## src/rtl/mul_hilo_ctrl_if.sv

```systemverilog
// Handshake and data bundle between control, multiplier and the HI/LO sequencer.
// The master drives requests and multiplier results; the slave is the sequencer.
interface mul_hilo_ctrl_if #(
    parameter int W = 32
);
    logic         start;
    logic         abort;
    logic [W-1:0] ra_in;
    logic [W-1:0] rb_in;
    logic [W-1:0] mul_ra;
    logic [W-1:0] mul_rb;
    logic [W-1:0] mul_hi;
    logic [W-1:0] mul_lo;
    logic         hi_we;
    logic         lo_we;
    logic [W-1:0] bus_in;
    logic [W-1:0] hi_out;
    logic [W-1:0] lo_out;
    logic         busy;
    logic         done;

    modport master (
        output start, abort, ra_in, rb_in,
        output mul_hi, mul_lo,
        output hi_we, lo_we, bus_in,
        input  mul_ra, mul_rb,
        input  hi_out, lo_out,
        input  busy, done
    );

    modport slave (
        input  start, abort, ra_in, rb_in,
        input  mul_hi, mul_lo,
        input  hi_we, lo_we, bus_in,
        output mul_ra, mul_rb,
        output hi_out, lo_out,
        output busy, done
    );
endinterface

```

## src/rtl/mul_hilo_ctrl.sv

```systemverilog
// HI/LO sequencer around a combinational multiplier.
// Holds operands, waits for settle, commits the product; serves mthi/mtlo.
module mul_hilo_ctrl #(
    parameter int W       = 32,
    parameter int MUL_LAT = 2
) (
    input logic              clk,
    input logic              clr_n,
    mul_hilo_ctrl_if.slave   io
);
    localparam int CW = 4;
    localparam logic [CW-1:0] LAT_M1 = CW'(MUL_LAT - 1);

    typedef enum logic [1:0] {
        S_IDLE,
        S_SETTLE,
        S_COMMIT
    } state_t;

    state_t        state, state_nx;
    logic [CW-1:0] cnt, cnt_nx;
    logic [W-1:0]  ra_q, ra_nx;
    logic [W-1:0]  rb_q, rb_nx;
    logic [W-1:0]  hi_q, hi_nx;
    logic [W-1:0]  lo_q, lo_nx;
    logic          busy_q, busy_nx;
    logic          done_q, done_nx;

    // State and datapath registers; every output comes straight from a flop.
    always_ff @(posedge clk or negedge clr_n) begin
        if (!clr_n) begin
            state  <= S_IDLE;
            cnt    <= '0;
            ra_q   <= '0;
            rb_q   <= '0;
            hi_q   <= '0;
            lo_q   <= '0;
            busy_q <= 1'b0;
            done_q <= 1'b0;
        end else begin
            state  <= state_nx;
            cnt    <= cnt_nx;
            ra_q   <= ra_nx;
            rb_q   <= rb_nx;
            hi_q   <= hi_nx;
            lo_q   <= lo_nx;
            busy_q <= busy_nx;
            done_q <= done_nx;
        end
    end

    // Next-state: abort wins over commit; mt* writes only land while idle.
    always_comb begin
        state_nx = state;
        cnt_nx   = cnt;
        ra_nx    = ra_q;
        rb_nx    = rb_q;
        hi_nx    = hi_q;
        lo_nx    = lo_q;
        done_nx  = 1'b0;
        unique case (state)
            S_IDLE: begin
                if (io.hi_we) hi_nx = io.bus_in;
                if (io.lo_we) lo_nx = io.bus_in;
                if (io.start && !io.abort) begin
                    ra_nx    = io.ra_in;
                    rb_nx    = io.rb_in;
                    cnt_nx   = LAT_M1;
                    state_nx = S_SETTLE;
                end
            end
            S_SETTLE: begin
                if (io.abort) begin
                    state_nx = S_IDLE;
                end else if (cnt == '0) begin
                    state_nx = S_COMMIT;
                end else begin
                    cnt_nx = cnt - CW'(1);
                end
            end
            S_COMMIT: begin
                state_nx = S_IDLE;
                if (!io.abort) begin
                    hi_nx   = io.mul_hi;
                    lo_nx   = io.mul_lo;
                    done_nx = 1'b1;
                end
            end
            default: state_nx = S_IDLE;
        endcase
        busy_nx = (state_nx != S_IDLE);
    end

    assign io.mul_ra = ra_q;
    assign io.mul_rb = rb_q;
    assign io.hi_out = hi_q;
    assign io.lo_out = lo_q;
    assign io.busy   = busy_q;
    assign io.done   = done_q;
endmodule
```

## src/flat_wrapper.sv

```systemverilog
// flat-port wrapper written by rule: the top's interface ports become plain ports
module mul_hilo_ctrl_flat 
#(
    parameter int W       = 32,
    parameter int MUL_LAT = 2
)
  (clk, clr_n, io_start, io_abort, io_ra_in, io_rb_in, io_mul_hi, io_mul_lo, io_hi_we, io_lo_we, io_bus_in, io_mul_ra, io_mul_rb, io_hi_out, io_lo_out, io_busy, io_done);
  mul_hilo_ctrl_if #(.W(W)) io_i ();
  input logic clk;
  input logic clr_n;
  input wire logic [$bits(io_i.start)-1:0] io_start;
  input wire logic [$bits(io_i.abort)-1:0] io_abort;
  input wire logic [$bits(io_i.ra_in)-1:0] io_ra_in;
  input wire logic [$bits(io_i.rb_in)-1:0] io_rb_in;
  input wire logic [$bits(io_i.mul_hi)-1:0] io_mul_hi;
  input wire logic [$bits(io_i.mul_lo)-1:0] io_mul_lo;
  input wire logic [$bits(io_i.hi_we)-1:0] io_hi_we;
  input wire logic [$bits(io_i.lo_we)-1:0] io_lo_we;
  input wire logic [$bits(io_i.bus_in)-1:0] io_bus_in;
  output wire logic [$bits(io_i.mul_ra)-1:0] io_mul_ra;
  output wire logic [$bits(io_i.mul_rb)-1:0] io_mul_rb;
  output wire logic [$bits(io_i.hi_out)-1:0] io_hi_out;
  output wire logic [$bits(io_i.lo_out)-1:0] io_lo_out;
  output wire logic [$bits(io_i.busy)-1:0] io_busy;
  output wire logic [$bits(io_i.done)-1:0] io_done;
  assign io_i.start = io_start;
  assign io_i.abort = io_abort;
  assign io_i.ra_in = io_ra_in;
  assign io_i.rb_in = io_rb_in;
  assign io_i.mul_hi = io_mul_hi;
  assign io_i.mul_lo = io_mul_lo;
  assign io_i.hi_we = io_hi_we;
  assign io_i.lo_we = io_lo_we;
  assign io_i.bus_in = io_bus_in;
  assign io_mul_ra = io_i.mul_ra;
  assign io_mul_rb = io_i.mul_rb;
  assign io_hi_out = io_i.hi_out;
  assign io_lo_out = io_i.lo_out;
  assign io_busy = io_i.busy;
  assign io_done = io_i.done;
  mul_hilo_ctrl #(.W(W), .MUL_LAT(MUL_LAT)) u_core (.clk(clk), .clr_n(clr_n), .io(io_i));
endmodule
```

## config.mk

```make
export PLATFORM = ihp-sg13g2
export DESIGN_NAME = mul_hilo_ctrl_flat
export DESIGN_NICKNAME = d
export VERILOG_FILES = /design/src/rtl/mul_hilo_ctrl_if.sv /design/src/rtl/mul_hilo_ctrl.sv /design/src/flat_wrapper.sv
export SDC_FILE = /design/constraint.sdc
export NUM_CORES = 1
export LEC_CHECK = 0
export BUFFER_PORTS_ARGS = -buffer_cell sg13g2_buf_4
export CAP_MARGIN = 10
export CORE_ASPECT_RATIO = 0.8
export CORE_MARGIN = 22
export CORE_UTILIZATION = 49
export CTS_BUF_LIST = sg13g2_buf_8
export CTS_CLUSTER_SIZE = 8
export DETAILED_ROUTE_END_ITERATION = 16
export PLACE_DENSITY = 0.87
export SETUP_SLACK_MARGIN = 0.05
export SLEW_MARGIN = 25
export SYNTH_ARGS = -nofsm -noshare
export SYNTH_HDL_FRONTEND = slang
export SYNTH_SLANG_ARGS = --single-unit
```

## constraint.sdc

```tcl
create_clock -name clk -period 1.1 [get_ports clk]
set_input_delay 0.055 -clock clk [delete_from_list [all_inputs] [get_ports clk]]
set_output_delay 0.055 -clock clk [all_outputs]
set_load 0.02 [all_outputs]
```

==> metrics list, run 1 <==
* Final critical-path required period: 1.11 ns
- The worst pin sits at a relative slew slack of roughly nine tenths.
- Clock latency on the worst-skew pair, taken at its later pin, is 0.30 ns.
* Highest Clock Rate: about 0.90 GHz
* Final antenna diode count: 0
- WP data arrival: roughly 1.3 ns
- Global routing usage summed across all routing layers: 13.6%
* Number of setup violations in the final report: 1
- For this block, the routed nets add up to around 42000 um of wire.
- Vias after detailed routing: between 6000 and 7000
- Setup repair after global routing missed its margin: true
- Clk slew on worst S/H paths: ~0.03 ns
- Hold wc startpoint: io_mul_hi[31]
- The floorplan step defined a die boundary enclosing about 0.037 sq mm.
- Sequential elements use between 60% and 70% of the synthesized area.
- Via-per-instance ratio: about 6.3
- Cells after synthesis: approximately 500
- Count of max-cap constraint violations: 0
* DR DRC count: 0
* Slew at the pin closest to its max-slew limit: 0.284 ns
- The most critical setup path has its startpoint at u_core.state[1].
- Area of the mapped netlist: roughly 0.011 sq mm
* Area of the core region: roughly 0.021 sq mm
- Dividing total power by cell area gives a power density of about 1100 mW/mm^2.
* Warnings, synthesis: 1
- Horiz. Die Dim: around 210 um
* Non-filler cells in the finished layout: a little over 1000
* Row count: 34
- # IOs: between 200 and 300
- Detailed routing placed a total of 14800 um of wire on Metal3.
* Post-synthesis mux area share: around 11%
- During tapcell insertion the tool placed 0 well taps.
- Simple-gate portion of the synthesized area: between 9 and 10%
* CTS tree: done
- STA classifies the critical path endpoint as a register.
- Entering global routing, the biggest net connects 17 pins.
- Wire length of the first global-routing pass: around 55000 um
- Fin. max-slew vios: 0
- The area growth from synthesis to layout is 74.8%.
- Initial antenna violation count: 0
- Distinct cells, synth: 21
* Final worst path period share: 101%
- Required time of the critical path: about 1.3 ns
* Initial DRT Pass Iterations: 4
- The library cell used most frequently in the layout, excluding fill and tap cells, is buf_4.
- At the end of routability-driven placement, the weighted congestion stood at between 0.6 and 0.7.
- After layout, the worst setup slack is -0.00783 ns.
* Number of buffers added on ports: slightly below 300
* Detail Placement HPWL: 24600 um
* Post-DRT Antenna Nets: 0
* Mean post-synth cell area: 21.7 sq um
- Summed over all layers, the global routing overflow is 0.
* Complex-gate fraction of the synthesized area: between 10 and 15%
- Counting along the longest clock path gives a buffer depth of 3.
* Share of layout cells above drive strength 1: about two fifths
- Clock tree synthesis inserted a total of 49 buffers.
- In this run the critical register-to-register path is launched from u_core.state[1].
- After synthesis, the largest family of logic cells by area is compound AO/OA/AOI/OAI gates.
* Synthesized netlist net count: approximately 660
- Fill cells in the final layout number between 500 and 600.
- Type of the worst setup path: reg -> reg
- NumNets Final: roughly 1200
- Of all nets on the critical path, the largest fanout is 8.
* WHS: just under 0.004 ns
* Metal4 layer wire length in the routed design: around 3400 um
- Outcome: finished, violations left
- The library cells used most frequently in the layout, excluding fill and tap cells, are buf_4, dfrbpq_1, dlygate4sd3_1, a21oi_1, nor2_1.
* Effective utilization at floorplan: roughly half
- Height of the chip: 176 um
* Length of routed wiring on Metal2: approximately 24000 um
* Sink Count: 136
- The detailed router finished its first iteration with approximately 510 violations.
* Total instance count after detailed placement: about 840
* H-tree depth: 5
* Post-synthesis xor/xnor area fraction: 0%
- Leakage power: slightly above 400 nW
* Worst min path class: in -> reg
- Clock Skews: roughly 0.011 ns
- Number of global-route vias before repair: 6323
- After detailed routing, the average wire length per cell comes to 40.6 um.
- Clock root buffer: buf_8
- In this run, synthesis produced a sequential element count of 136.
* Setup TNS: -0.00783 ns
- Number of max-fanout violations in the final report: 1
- VDD IR-drop max: 0.0137 V
- Failing checks: fanout limit, setup timing
* Final Hold Viols: 0
* Launching element type of the critical path: register
-- repair_timing --
| action | CTS | global route |
|---|---|---|
| pin swaps | 0 | 3 |
| setup buffers | 0 | 3 |
| resized for setup | 2 | 58 |
| endpoints found under the hold margin | 116 | 7 |
| hold buffers | 116 | 7 |
| setup endpoints to repair | 13 | 68 |
-- sequential cells by signal, indices dropped and copies added (netlist names) --
name              cells
u_core.state          2
u_core.io.done        1
u_core.io.hi_out     32
u_core.cnt            4
u_core.io.lo_out     32
u_core.io.busy        1
u_core.io.mul_ra     32
u_core.io.mul_rb     32
-- layout make-up --
| type | instances | area, sq um | share of cell area (%) |
|---|---|---|---|
| clock inverter | 8 | 43.5 | 0.232 |
| timing repair buffer | 512 | 7310 | 39.0 |
| multi-input combinational | 320 | 3550 | 19.0 |
| inverter | 2 | 10.9 | 0.0581 |
| clock buffer | 49 | 1160 | 6.17 |
| sequential | 136 | 6660 | 35.6 |
-- layer usage --
metal | up-vias | track usage, % | share of wire, %
Metal1 | 2877 | - | -
Metal2 | 3223 | 38.4 | 56
Metal3 | 408 | 17.5 | 35
Metal4 | 0 | 1.41 | 8.2
Metal5 | - | 0 | 0
-- critical path, cell delays in order (launching register included) --
cell and delay [ns]:
dfrbpq_2 0.21, nor2b_2 0.14, buf_8 0.10, buf_4 0.13
buf_2 0.13, a21oi_1 0.11, a21oi_1 0.14
-- cells by family (layout without fill, tap and decap cells) --
group,count (synthesis),in the layout
buffers and inverters,39,571
AND/OR/NAND/NOR,120,120
AO/OA/AOI/OAI,135,135
multiplexers,65,65
flip-flops,136,136
-- synthesized netlist by cell type, drive strengths merged --
master  number  share of area [%]
dfrbpq     136                 62
a21oi      131                 11
nor2        67                4.5
mux2        65                 11
buf         37                6.2
nor2b       36                3.1
nand3        6               0.51
nand2b       5               0.47
o21ai        4               0.34
inv          2               0.10
nor4         2               0.20
nand2        1              0.068
nor3         1              0.085
or2          1              0.085
or4          1               0.14
-- power by group --
part	switching (W)	internal, W	total [W]
Sequential	0.000843	0.00897	0.00981
Combinational	0.00310	0.00318	0.00627
Clock	0.00175	0.00328	0.00503
Total	0.00569	0.0154	0.0211
-- per-stage QoR --
stage / power [W] / instance area, sq um / util [%] / setup slack (ns)
floorplan: 0.0120 / 10700 / - / 0.166
global placement: 0.0150 / 15200 / 71.7 / 0.105
detailed placement: 0.0152 / 15200 / 71.7 / 0.0189
CTS: 0.0203 / 18300 / 86.3 / 0.0546
global route: 0.0217 / 18700 / 88.3 / -0.0353
finish: 0.0211 / 18700 / 88.3 / -0.00783
-- final timing paths --
| path | endpoint | slack (ns) | cells past startpoint |
|---|---|---|---|
| worst min-delay path | u_core.io.hi_out[31] | 0.004 | 3 |
| min in group asynchronous | u_core.io.mul_ra[7] | 0.11 | 2 |
| worst max register to register | u_core.io.hi_out[3] | -0.008 | 6 |
| worst min register to register | u_core.cnt[3] | 0.31 | 2 |
| max in group asynchronous | u_core.io.mul_rb[8] | 0.65 | 3 |
| worst max-delay path | u_core.io.hi_out[3] | -0.008 | 6 |
Note: power is estimated with default switching activity, not from simulation.
==> inputs of run 2 (changes only) <==
--- a/config.mk
+++ b/config.mk
@@ -12,5 +12,5 @@
 export CORE_UTILIZATION = 49
 export CTS_BUF_LIST = sg13g2_buf_8
-export CTS_CLUSTER_SIZE = 8
+export CTS_CLUSTER_SIZE = 4
 export DETAILED_ROUTE_END_ITERATION = 16
 export PLACE_DENSITY = 0.87
==> constraint.sdc (replaced) <==
create_clock -name clk -period 1.1 [get_ports clk]
set_input_delay 0.165 -clock clk [delete_from_list [all_inputs] [get_ports clk]]
set_output_delay 0.165 -clock clk [all_outputs]
set_load 0.02 [all_outputs]
==> metrics list, run 2 (synthesis gave the netlist of run 1 again) <==
- The initial standard-cell utilization of the core is 50.5% (unchanged).
- Clock Skews: 0.00815 ns (-0.00241 ns)
- The maximum resistive drop on vdd was 0.0115 V (-16%).
* Most prevalent standard cell on the critical path: buf_8
* Worst min path class: in -> reg
- Failing checks: fanout limit
- TritonCTS Buffers: 49 (unchanged)
- TritonCTS built the clock tree.
* Fill cell instance count of the final layout: 780 (+44%)
* Initial DRT Pass Iterations: 4 (unchanged)
- The count of max-cap constraint violations is 0 (unchanged).
- Setup repair after global routing missed its margin: true
- Commonest cells after routing, fill and taps aside: buf_4, dfrbpq_1, a21oi_1, nor2_1, mux2_1
- Slowest CP cell: dfrbpq_1
- Final setup margin: 0.0666 ns (+0.0745 ns)
- The worst slew margin relative to its limit was 90.0% (+1.3 points).
* Grt total ovfl: 0 (unchanged)
- The number of antenna cells inserted was 0 (unchanged).
- The top achievable clock speed is 0.968 GHz (+7.2%).
- Initial antenna violation count: 0 (unchanged)
- Power per unit of standard cell area: 1220 mW/mm^2 (+8.1%)
* Final RePlAce weighted congestion: 0.630 (-0.80%)
- Type of the worst setup path: reg -> reg
- Critical path endpoint category: register
- Wire length per cell: 34.1 um (-16%)
* Final design area excluding fillers: 0.0165 sq mm (-12%)
* Largest incremental delay on the critical path: 0.25 ns (+0.04 ns)
* Source-to-sink clock delay at the later pin of the worst-skew pair: 0.30 ns (about the same)
* Required time of the critical path: 1.27 ns (about the same)
- The final setup TNS is 0 ns (+0.00783 ns).
- Count of hold buffers inserted by post-cts repair: 0 (-100%)
- Wire length on Metal3: 12600 um (-15%)
- Leaving out fill and tap cells, the most frequent cell in the layout is buf_4.
- Instance area after placement: 0.0152 sq mm (-0.19%)
- The via count of the first global-routing pass was 5455 (-14%).
* Clock root buffer: buf_8
- The maximum number of pins on one net before global-route repair came to 17 (unchanged).
* Detail Placement HPWL: 24600 um (-0.15%)
* Die Footprint: 0.0369 sq mm (unchanged)
- Global routing usage summed across all routing layers: 10.9% (-2.7 points)
- Length of routed wiring on Metal2: 17100 um (-27%)
- Number of buffers added on ports: 295 (unchanged)
- Clk slew on worst S/H paths: 0.02 ns (about the same)
- The number of DRC violations after detailed routing is 0 (unchanged).
- The final-stage net count is 1055 (-11%).
- The chip height was 176 um (unchanged).
* Bufs on Longest Clock Path: 3 (unchanged)
- Post-DRT Antenna Nets: 0 (unchanged)
* Launching element type of the critical path: register
* Vias after detailed routing: 5284 (-19%)
- Share of layout cells above drive strength 1: 44.7% (+3.0 points)
* Area of the core region: 0.0212 sq mm (unchanged)
- Slew at the pin closest to its max-slew limit: 0.252 ns (-0.0323 ns)
- Final worst path period share: 93.9% (-6.8 points)
- Leakage power: 484 nW (+19%)
- The boundary pin count is 296 (unchanged).
- The final critical delay including setup and external delays is 1.03 ns (-0.0745 ns).
- The well tap count came to 0 (unchanged).
- Placement Setup Slack: -0.0696 ns (-0.0885 ns)
* Metal4 layer wire length in the routed design: 792 um (-77%)
* Sink Count: 136 (unchanged)
- Layout area overhead: 54.0%
- Fin. max-slew vios: 0 (unchanged)
- The count of endpoints failing hold in the final timing report was 0 (unchanged).
* Cells along the critical path: nor2b_2 > buf_8 > buf_8 > buf_1 > nor2b_1 > a21oi_2 > a21oi_1
* H-tree depth: 5 (unchanged)
- The max-fanout violation count is 1 (unchanged).
- The final design utilization is 77.8% (-11 points).
- Wire length of the first global-routing pass: 44100 um (-19%)
* Via-per-instance ratio: 5.90 (-6.8%)
- Drt initial violations: 293 (-43%)
- The run finished, with violations left.
- Maximum fanout along the worst path: 8 (unchanged)
- The final wirelength is 30500 um (-27%).
- The final-report setup violation count came to 0 (-1).
- The cell row count was 34 (unchanged).
* Horiz. Die Dim: 209 um (unchanged)
* WP data arrival: 1.20 ns (-0.06 ns)
- The worst hold slack was 0.0320 ns (+0.0281 ns).
-- run 2: cell types whose count changed in the layout (fill, tap and decap cells not counted) --
cell,previous run,this run
a21oi_1,105,123
nor2b_2,6,3
buf_1,45,42
a21oi_2,26,8
dlygate4sd3_1,123,0
buf_2,25,20
buf_4,306,308
nor2b_1,30,33
buf_8,62,59
nand2b_2,2,1
nand2b_1,3,4
-- run 2: final timing paths --
kind                                       from              endpoint  slack, ns  cells after the start
max in group asynchronous                 clr_n  u_core.io.hi_out[28]       0.53                      3
worst max-delay path            u_core.state[0]   u_core.io.lo_out[3]       0.07                      7
worst max register to register  u_core.state[0]   u_core.io.lo_out[3]       0.07                      7
min in group asynchronous                 clr_n   u_core.io.lo_out[2]       0.21                      2
worst min register to register    u_core.cnt[3]         u_core.cnt[3]       0.28                      2
worst min-delay path                   io_abort        u_core.io.done       0.03                      2
-- run 2: per-layer routing --
layer	global-route usage (%)	vias to the layer above	share of wire, %
Metal3	15.7	126	41
Metal5	0	-	0.0033
Metal2	29.1	2539	56
Metal1	-	2617	-
Metal4	0.304	2	2.6
-- run 2: area by class of cell --
class | count | area [sq um] | area share (%)
inverters | 2 | 10.9 | 0.0660
flip-flops and latches | 136 | 6660 | 40.4
multi-input cells | 320 | 3440 | 20.8
repair buffers | 380 | 5190 | 31.5
clock inverters | 8 | 43.5 | 0.264
clock buffers | 49 | 1160 | 7.00
-- run 2: report_power, final --
part | total, W | internal, W | switching, W
logic | 0.00555 | 0.00288 | 0.00267
registers | 0.00969 | 0.00897 | 0.000721
clock network | 0.00487 | 0.00327 | 0.00160
total | 0.0201 | 0.0151 | 0.00499
-- run 2: metrics by stage --
stage	power (W)	cells
final	0.0201	895
after global routing	0.0208	895
after CTS	0.0201	892
after detailed placement	0.0152	834
after global placement	0.0150	834
after floorplan	0.0120	495
-- run 2: what timing repair did --
action	in CTS	in global routing
endpoints found under the setup margin	29	36
setup buffers	1	3
resized for setup	4	19
pin swaps	1	1
hold endpoints to repair	0	0
-- run 2: worst max-delay path: cells and delay by family, from the launching register on --
| kind | cells | cell delay (ns) |
|---|---|---|
| simple gates | 2 | 0.23 |
| compound gates | 2 | 0.15 |
| buf+inv | 3 | 0.29 |
| flops | 1 | 0.25 |
==> inputs of run 3 (changes only) <==
- CORE_UTILIZATION: 49 -> 53
- PLACE_DENSITY: 0.87 -> 0.93
- clock period: 1.1 -> 1.2 ns (I/O delays scaled with it)
==> metrics list, run 3 (synthesis gave the netlist of run 1 again) <==
- The final setup TNS was 0 ns (unchanged).
* Non-filler cells in the finished layout: 896 (+0.11%)
* Row count: 33 (-2.9%)
- The worst setup path is launched from a register.
- Commonest cells after routing, fill and taps aside: buf_4, dfrbpq_1, a21oi_1, nor2_1, mux2_1
* Highest Clock Rate: 0.918 GHz (-5.2%)
* Global routing usage summed across all routing layers: 11.8% (+0.96 points)
- Clock Skews: 0.00815 ns (+0.00000111 ns)
- The full die area was 0.0348 sq mm (-5.8%).
* Metal4 usage in global routing: 0.0262% (-0.28 points)
- The areal power density over the cells came to 1130 mW/mm^2 (-7.6%).
* Final Hold Viols: 0 (unchanged)
- The initial antenna violation count was 0 (unchanged).
- Wire length of the first global-routing pass: 45400 um (+3.0%)
- The clock latency on the worst-skew pair is 0.30 ns (about the same).
- The maximum count of clock buffers along a single path came to 3 (unchanged).
- H-tree depth: 5 (unchanged)
- Layout area overhead: 51.9%
- Count of max-cap constraint violations: 0 (unchanged)
- CTS tree: done
- The worst setup slack after placement is 0.0874 ns (+0.157 ns).
- The core area came to 0.0198 sq mm (-6.6%).
- Number of tap instances: 0 (unchanged)
- Total instance count after detailed placement: 839 (+0.60%)
- The highest cell delay on the worst timing path is 0.25 ns (about the same).
* Maximum fanout along the worst path: 8 (unchanged)
- GRT Metal3 Usage: 16.8% (+1.0 points)
- The ratio of routed vias to standard cells came to 5.97 (+1.1%).
- Final RePlAce weighted congestion: 0.632 (+0.35%)
- The final-stage net count is 1056 (+0.095%).
* Worst slew margin relative to its limit: 89.1% (-0.88 points)
* Detail Placement HPWL: 25100 um (+2.3%)
* Leakage power: 404 nW (-17%)
- Cells along the critical path: or4_1 > buf_4 > buf_1 > mux2_1
* TritonCTS Buffers: 49 (unchanged)
* Failing checks: fanout limit
* Number of global-route vias before repair: 5589 (+2.5%)
* Clock root buffer: buf_8
* Horiz. Die Dim: 203 um (-3.0%)
* Most common cell after layout, fill and taps aside: buf_4
* Vias after detailed routing: 5347 (+1.2%)
- Grt total ovfl: 0 (unchanged)
* Clk slew on worst S/H paths: 0.02 ns (about the same)
- The number of antenna cells inserted came to 0 (unchanged).
* Setup repair after global routing missed its margin: true
- The kind of cell with the highest combined delay along the critical path is buffers and inverters.
* Number of max-fanout violations in the final report: 1 (unchanged)
- Wire length per cell: 34.2 um (+0.26%)
- The number of buffers inserted by port buffering was 295 (unchanged).
- The count of TritonRoute iterations in the first routing pass came to 4 (unchanged).
- The final critical-path share of the clock period came to 90.8% (-3.1 points).
- Post-DRT Antenna Nets: 0 (unchanged)
- GRT Metal2 Usage: 32.6% (+3.5 points)
- Pin count of the biggest net entering global routing: 17 (unchanged)
- STA classifies the critical path endpoint as a register.
- WP data arrival: 1.27 ns (+0.07 ns)
* Worst min path class: in -> reg
- The final-report setup violation count came to 0 (unchanged).
- Sink Count: 136 (unchanged)
- The share of layout cells above drive strength 1 was 42.1% (-2.6 points).
- Fin. max-slew vios: 0 (unchanged)
* Post-layout power: 0.0183 W (-8.8%)
* Required time of the critical path: 1.38 ns (+0.11 ns)
- The chip height is 171 um (-2.9%).
- Final critical-path required period: 1.09 ns (+0.0564 ns)
- The slowest stage of the critical path is the dfrbpq_1 cell.
- Final setup margin: 0.110 ns (+0.0436 ns)
- The run finished, with violations left.
- # IOs: 296 (unchanged)
- The worst-margin pin slew is 0.274 ns (+0.0220 ns).
- The critical path is of the reg -> reg type.
- The first-iteration detailed-routing DRC count is 385 (+31%).
- VDD IR-drop max: 0.0143 V (+25%)
* Effective utilization at floorplan: 54.1% (+3.6 points)
- DR DRC count: 0 (unchanged)
- Buf+Inv Stages, Crit Path: 2 (-1)
- Most used routing layer: Metal2
* Sum of routed wire length over all layers: 30600 um (+0.37%)
[run 3: power by group]
part | total [W] | switching (W) | internal (W)
logic | 0.00497 | 0.00242 | 0.00255
registers | 0.00891 | 0.000689 | 0.00822
clock network | 0.00445 | 0.00145 | 0.00300
[run 3: stage by stage]
step	instance area, sq um	hold WS (ns)	util [%]
after floorplan	10700	0.258	-
after global placement	15100	0.282	76.1
after detailed placement	15100	0.297	76.1
after CTS	16300	0.0311	82.1
after global routing	16300	0.0229	82.2
final	16300	0.0440	82.2
[run 3: path summary, 6_finish.rpt]
kind | from | to | slack [ns] | cells past startpoint
min in group asynchronous | clr_n | u_core.io.mul_ra[24] | 0.24 | 2
worst min register to register | u_core.io.hi_out[30] | u_core.io.hi_out[30] | 0.30 | 2
worst max-delay path | u_core.state[0] | u_core.io.mul_ra[7] | 0.11 | 4
max in group asynchronous | clr_n | u_core.io.lo_out[7] | 0.64 | 3
worst min-delay path | io_abort | u_core.io.done | 0.04 | 2
worst max register to register | u_core.state[0] | u_core.io.mul_ra[7] | 0.11 | 4
[run 3: final cells by class]
cell class,instances,area (sq um)
clock buffers,49,1160
clock inverters,8,43.5
fillers,676,3530
inverters,2,10.9
multi-input cells,320,3390
flip-flops and latches,136,6660
repair buffers,381,5020
[run 3: worst reg2reg max path: stages, from the launching register on]
cell and delay, ns:
dfrbpq_1 0.25, or4_1 0.16, buf_4 0.13, buf_1 0.22
mux2_1 0.23
[run 3: metal layers]
metal / vias to the layer above / wire [um]
Metal5: - / 46
Metal4: 8 / 932
Metal3: 167 / 12400
Metal2: 2556 / 17200
Metal1: 2616 / -
[run 3: repair_timing]
action | 4_1_cts | 5_1_grt
setup buffers | 0 | 0
endpoints found under the setup margin | 1 | 26
hold buffers | 0 | 0
gates resized for setup | 1 | 7
